$ cat src/rtl/fetch_stage_r32i_if.sv
// Instruction-memory request/ack bus and decoder-side valid/ready bus of the RV32I fetch stage.
// Handshakes: InsReq stays high with InsAddr stable until the one-cycle InsAck pulse retires it; the head entry transfers when InsValid && InsReady.
interface fetch_stage_r32i_if #(
  parameter int dataW = 32
);
  logic [dataW-1:0] InsAddr;
  logic             InsReq;
  logic             InsAck;
  logic [dataW-1:0] InsData;
  logic [dataW-1:0] rawIns;
  logic [dataW-1:0] ProgAddr;
  logic             InsValid;
  logic             InsReady;

  modport master (
    output InsAddr, InsReq, rawIns, ProgAddr, InsValid,
    input  InsAck, InsData, InsReady
  );

  modport slave (
    input  InsAddr, InsReq, rawIns, ProgAddr, InsValid,
    output InsAck, InsData, InsReady
  );
endinterface

$ cat src/rtl/fetch_stage_r32i.sv
// RV32I fetch stage: owns the fetch PC, issues word reads, and buffers up to two
// {instruction, address} entries for the decoder; branches redirect and flush.
module fetch_stage_r32i #(
  parameter int               dataW    = 32,
  parameter logic [dataW-1:0] RESET_PC = '0
) (
  input  logic               clk,
  input  logic               reset,
  fetch_stage_r32i_if.master bus,
  input  logic               Branch,
  input  logic [dataW-1:0]   BranchTarget,
  output logic               MisalignFault,
  output logic [1:0]         fsm_state
);
  typedef enum logic [1:0] {S_IDLE, S_WAIT, S_DISCARD, S_HALT} state_t;

  state_t           state;
  logic [dataW-1:0] fpc;
  logic [dataW-1:0] buf_ins  [2];
  logic [dataW-1:0] buf_addr [2];
  logic [1:0]       count;

  logic             push, pop, stale_wait, target_ok, can_issue, fault_next, slot;
  logic [1:0]       count_next;
  logic [dataW-1:0] fpc_next;

  assign target_ok  = (BranchTarget[1:0] == 2'b00);
  assign pop        = (count != 2'd0) && bus.InsReady;
  assign push       = (state == S_WAIT) && bus.InsAck && !Branch;
  assign stale_wait = ((state == S_WAIT) || (state == S_DISCARD)) && !bus.InsAck;
  // Push lands behind whatever survives this cycle's pop.
  assign slot       = (count == 2'd2) || ((count == 2'd1) && !pop);
  assign can_issue  = !stale_wait && !fault_next && (count_next != 2'd2);

  always_comb begin
    count_next = count;
    if (Branch)
      count_next = 2'd0;
    else if (push && !pop)
      count_next = count + 2'd1;
    else if (pop && !push)
      count_next = count - 2'd1;

    fpc_next   = fpc;
    fault_next = MisalignFault;
    if (Branch) begin
      if (target_ok) begin
        fpc_next   = BranchTarget;
        fault_next = 1'b0;
      end else begin
        fault_next = 1'b1;
      end
    end else if (push) begin
      fpc_next = fpc + dataW'(4);
    end
  end

  always_ff @(posedge clk or posedge reset) begin
    if (reset) begin
      state         <= S_IDLE;
      fpc           <= RESET_PC;
      count         <= 2'd0;
      MisalignFault <= 1'b0;
      bus.InsReq    <= 1'b0;
      bus.InsAddr   <= RESET_PC;
      buf_ins[0]    <= '0;
      buf_ins[1]    <= '0;
      buf_addr[0]   <= '0;
      buf_addr[1]   <= '0;
    end else begin
      fpc           <= fpc_next;
      count         <= count_next;
      MisalignFault <= fault_next;

      if (!Branch) begin
        if (pop) begin
          buf_ins[0]  <= buf_ins[1];
          buf_addr[0] <= buf_addr[1];
        end
        if (push) begin
          buf_ins[slot]  <= bus.InsData;
          buf_addr[slot] <= bus.InsAddr;
        end
      end

      // A request still in flight keeps its address; a redirect only marks its data stale.
      if (can_issue) begin
        state       <= S_WAIT;
        bus.InsReq  <= 1'b1;
        bus.InsAddr <= fpc_next;
      end else if (stale_wait) begin
        state <= ((state == S_WAIT) && !Branch) ? S_WAIT : S_DISCARD;
      end else begin
        bus.InsReq <= 1'b0;
        state      <= fault_next ? S_HALT : S_IDLE;
      end
    end
  end

  assign bus.rawIns   = buf_ins[0];
  assign bus.ProgAddr = buf_addr[0];
  assign bus.InsValid = (count != 2'd0);
  assign fsm_state    = state;
endmodule
$ cat src/flat_wrapper.sv
// flat-port wrapper written by rule: the top's interface ports become plain ports
module fetch_stage_r32i_flat 
#(
  parameter int               dataW    = 32,
  parameter logic [dataW-1:0] RESET_PC = '0
)
  (clk, reset, Branch, BranchTarget, MisalignFault, fsm_state, bus_InsAddr, bus_InsReq, bus_rawIns, bus_ProgAddr, bus_InsValid, bus_InsAck, bus_InsData, bus_InsReady);
  fetch_stage_r32i_if #(.dataW(dataW)) bus_i ();
  input  logic clk;
  input  logic reset;
  input  logic Branch;
  input  logic [dataW-1:0] BranchTarget;
  output logic MisalignFault;
  output logic [1:0] fsm_state;
  output wire logic [$bits(bus_i.InsAddr)-1:0] bus_InsAddr;
  output wire logic [$bits(bus_i.InsReq)-1:0] bus_InsReq;
  output wire logic [$bits(bus_i.rawIns)-1:0] bus_rawIns;
  output wire logic [$bits(bus_i.ProgAddr)-1:0] bus_ProgAddr;
  output wire logic [$bits(bus_i.InsValid)-1:0] bus_InsValid;
  input wire logic [$bits(bus_i.InsAck)-1:0] bus_InsAck;
  input wire logic [$bits(bus_i.InsData)-1:0] bus_InsData;
  input wire logic [$bits(bus_i.InsReady)-1:0] bus_InsReady;
  assign bus_InsAddr = bus_i.InsAddr;
  assign bus_InsReq = bus_i.InsReq;
  assign bus_rawIns = bus_i.rawIns;
  assign bus_ProgAddr = bus_i.ProgAddr;
  assign bus_InsValid = bus_i.InsValid;
  assign bus_i.InsAck = bus_InsAck;
  assign bus_i.InsData = bus_InsData;
  assign bus_i.InsReady = bus_InsReady;
  fetch_stage_r32i #(.dataW(dataW), .RESET_PC(RESET_PC)) u_core (.clk(clk), .reset(reset), .bus(bus_i), .Branch(Branch), .BranchTarget(BranchTarget), .MisalignFault(MisalignFault), .fsm_state(fsm_state));
endmodule
$ cat config.mk
export PLATFORM = asap7
export DESIGN_NAME = fetch_stage_r32i_flat
export DESIGN_NICKNAME = d
export VERILOG_FILES = /design/src/rtl/fetch_stage_r32i_if.sv /design/src/rtl/fetch_stage_r32i.sv /design/src/flat_wrapper.sv
export SDC_FILE = /design/constraint.sdc
export NUM_CORES = 1
export LEC_CHECK = 0
export ABC_CLOCK_PERIOD_IN_PS = 460
export BUFFER_PORTS_ARGS = -buffer_cell BUFx4_ASAP7_75t_R
export CAP_MARGIN = 40
export CORE_AREA = 1 1 20.6 20.8
export CORNER = BC
export CTS_BUF_LIST = BUFx8_ASAP7_75t_R BUFx16f_ASAP7_75t_R
export DETAILED_ROUTE_END_ITERATION = 10
export DIE_AREA = 0 0 21.6 21.8
export PLACE_DENSITY = 0.65
export SYNTH_ARGS = -nofsm -noshare
export SYNTH_HDL_FRONTEND = slang
export SYNTH_SLANG_ARGS = --single-unit
$ cat constraint.sdc
# times in ps, capacitances in fF
create_clock -name clk -period 460 [get_ports clk]
set_input_delay 23 -clock clk [delete_from_list [all_inputs] [get_ports clk]]
set_output_delay 23 -clock clk [all_outputs]
set_load 5 [all_outputs]
==> impl_metrics.ini <==
[power_and_ir_drop]
power_density_nw_per_um2 = 14000
leakage_nw = 100
max_vdd_drop_mv = 4.87

[routing]
drt_iter0_drc = 321
route.detailed.drc = 0
routed_via_count = 10800
ant_nets = 0
drt_first_pass_iters = 6
drt-total-wl_mm = 3.42
route.detailed.vias_per_inst = 6.98
routedWlPerCell_um = 2.21

[clock_network]
worst_setup_hold_path_clk_slew_ps = 12
post_cts.resized_instances = 0
postCtsSetupBuffers = 0
number_of_buffers_inserted_during_clock_tree_synthesis = 17
ctsLongestPathBuffers = 2
insertion_delay_of_the_later_clocked_pin_in_the_worst_skew_pair_ps = 62
tritoncts = done
cts.root.buffer_cell = BUFx8
cts_hold_repair.buffers = 105
htree_levels = 4
cts.sinks = 198

[yosys]
yosys_most_used_dff = DFFASRHQNx1
yosys.area.top_type = DFFASRHQNx1
ys_top_cells_by_area = DFFASRHQNx1 50%, OA21x2 8.3%, NAND2x1 7.6%
synth.avg_cell_area_um2 = 0.149
synth_cells = 1012
portion_of_the_post_synthesis_area_used_by_sequential_elements_pct = 49.8
synth.ff_latch_count = 198
synth_largest_type_area_fraction_pct = 49.8
yosysWarningCount = 1
netlist_area_um2 = 151
synth_async_sr_flop_share_pct = 100
yosysUniqueCellTypes = 37

[setup_path]
worst-r2r-cell-count = 6
worst_r2r_endpoint = u_core.bus.rawIns[13]
worstPathBufferInverterCount = 1
startpoint_kind_of_the_worst_setup_timing_path = flop
worst-endpoint-arrival_ps = 346
timing.critical_path.cells = NAND2x1 -> NOR2x1 -> AND3x1 -> OA21x2 -> BUFx6f -> OAI22x1
crit_fanout = 23
kind_of_cell_with_the_highest_combined_delay_on_the_critical_path = simple AND/OR/NAND/NOR gates
reg2reg_from = u_core.fsm_state[1]
critical_path.slowest_cell = DFFASRHQNx1
cp-end-kind = flop
critical_path.max_stage_delay_ps = 58
crit_required_ps = 501
setup.reg_to_reg.worst_slack_ps = 155
setup.worst_path.class = reg -> reg

[floorplanning]
core_um2 = 385
design.die.area_um2 = 471
die_height_um = 21.8
dieWidth_um = 21.6
io-pin-count = 170
number_of_rows_in_the_core_area = 73
start_util_pct = 39.1

[global_route]
first_pass_grt_wire_length_mm = 5.35
grt.total_usage_pct = 8.88
grt_start_max_net_pins = 67
globalRouteOverflowTotal = 0
via_count_of_the_first_global_routing_pass = 9929

[timing]
relSlewSlack_pct = 34.5
finalSetupViolations = 0
final-max-slew-violation-count = 0
fin_crit_ps = 305
rsz0062_at_grt = false
setup_total_negative_slack_ps = 0
final_min_period_over_clock_period_pct = 66.4
max_slew.worst_pin.slew_ps = 210
finalClockSkew_ps = 6.31
timing.final.hold_violations = 0
maxClockFrequency_mhz = 3280

[hold_path]
hold_ep = u_core.fpc[28]
hold_start = BranchTarget[28]
worstHoldPathCells = 3
timing.hold.worst.class = in -> reg

[placed_design]
port_buffers = 169
gpl.final_weighted_congestion = 0.557
dp_hpwl_mm = 2.32

[run]
drv.max_cap_violation_count = 0

[finish]
syn_to_final_growth_pct = 24.6
drive_above_1_share_pct = 38.0
antennaDiodeCount = 0
fin_nets = 1456
share_of_the_core_filled_with_cells_in_the_final_layout_pct = 48.7

[run_status]
status = completed
==> logic make-up (layout without fill, tap and decap cells) <==
kind of cell | Yosys count | after routing | synth area share, %
DFF | 198 | 198 | 49.8
AOI/OAI and AO/OA | 308 | 308 | 24.4
other | 1 | 198 | 0.0290
and+or+nand+nor | 242 | 242 | 15.0
xor gates and xnor gates | 4 | 4 | 0.426
buffers and inverters | 259 | 450 | 10.3
==> synth_stat cells (all sizes together), types with 3 or more instances <==
cell,count
BUF,131
NAND3,4
XNOR2,3
OA211,8
OA31,3
NAND2,131
OAI21,13
OA22,32
OR3,10
AND3,6
INV,128
AO21,32
OA21,123
NOR3,5
OR4,23
OR5,9
AO32,15
AND2,17
NOR2,16
OAI22,65
OR2,17
AOI21,6
DFFASRHQN,198
AOI22,7
==> layer usage <==
| layer | vias up | wire, um | GRT usage (%) |
|---|---|---|---|
| M3 | 657 | 1680 | 17.7 |
| M5 | 0 | 73 | 1.71 |
| M2 | 6131 | 1320 | 21.2 |
| M1 | 3906 | - | - |
| M6 | 0 | 0 | 0 |
| M4 | 96 | 342 | 2.98 |
| M7 | - | 0 | 0 |
==> final cells by class <==
type,count,area [um2]
tie,198,8.66
clock buffer,17,5.31
tap,146,4.26
sequential,198,75.1
clock inverter,15,1.27
multi-input combinational,554,60.2
timing repair buffer,290,27.3
inverter,128,5.63
fill,1928,198
==> power breakdown <==
part / internal (mW) / leakage, nW / switching [mW]
Sequential: 0.861 / 24.1 / 0.161
Combinational: 0.467 / 69.6 / 0.512
Clock: 0.350 / 6.30 / 0.283
Total: 1.68 / 100 / 0.957
==> through the flow <==
step	setup slack, ps	hold WS [ps]	power [mW]	cells	instance area [um2]
after floorplan	62.6	24.2	1.78	1209	159
after global placement	147	38.5	2.00	1405	172
after detailed placement	145	35.1	2.00	1407	173
after global routing	149	0.479	2.72	1546	188
after CTS	150	0.142	2.66	1544	187
final	155	3.40	2.64	1546	188
==> registers in the layout, indices dropped and copies added, names as in the netlist <==
signal and cells:
u_core.bus.InsReq 1, u_core.fsm_state 2, u_core.fpc 32, u_core.count 2
u_core.bus.ProgAddr 32, u_core.buf_ins 32, u_core.bus.rawIns 32, u_core.buf_addr 32
u_core.MisalignFault 1, u_core.bus.InsAddr 32
==> how the worst max path moves through the flow <==
stage                         from                endpoint  slack (ps)  cells past startpoint
2_1_floorplan                reset    u_core.MisalignFault          63                      1
6_report       u_core.fsm_state[1]   u_core.bus.rawIns[13]         155                      6
3_3_place_gp                Branch   u_core.bus.InsAddr[2]         147                      6
5_1_grt        u_core.fsm_state[1]   u_core.bus.rawIns[13]         149                      6
4_1_cts        u_core.fsm_state[1]  u_core.bus.InsAddr[15]         150                      5
3_5_place_dp                Branch  u_core.bus.InsAddr[15]         145                      5
==> worst register-to-register path: stages (launching register included) <==
cell and delay [ps]:
DFFASRHQNx1 58, NAND2x1 33, NOR2x1 31, AND3x1 20
OA21x2 41, BUFx6f 75, OAI22x1 27
==> layout by cell type, fill, tap and decap left out, drive strengths merged <==
| master | netlist | final |
|---|---|---|
| AND3 | 6 | 6 |
| XNOR2 | 3 | 3 |
| INV | 128 | 143 |
| AOI22 | 7 | 7 |
| OA22 | 32 | 32 |
| TIEHI | 1 | 198 |
| AO22 | 1 | 1 |
| NOR3 | 5 | 5 |
| NAND3 | 4 | 4 |
| AOI221 | 1 | 1 |
| OR4 | 23 | 23 |
| AND5 | 2 | 2 |
| AO32 | 15 | 15 |
| DFFASRHQN | 198 | 198 |
| AO221 | 2 | 2 |
| AND2 | 17 | 17 |
| OA31 | 3 | 3 |
| AND4 | 2 | 2 |
| OR5 | 9 | 9 |
| OR2 | 17 | 17 |
| OAI21 | 13 | 13 |
| OA21 | 123 | 123 |
| AO21 | 32 | 32 |
| NAND2 | 131 | 131 |
| OAI22 | 65 | 65 |
| OR3 | 10 | 10 |
| BUF | 131 | 307 |
| OA211 | 8 | 8 |
| NOR2 | 16 | 16 |
| XOR2 | 1 | 1 |
| AOI21 | 6 | 6 |
No activity file was read; power rests on OpenSTA's default activity.
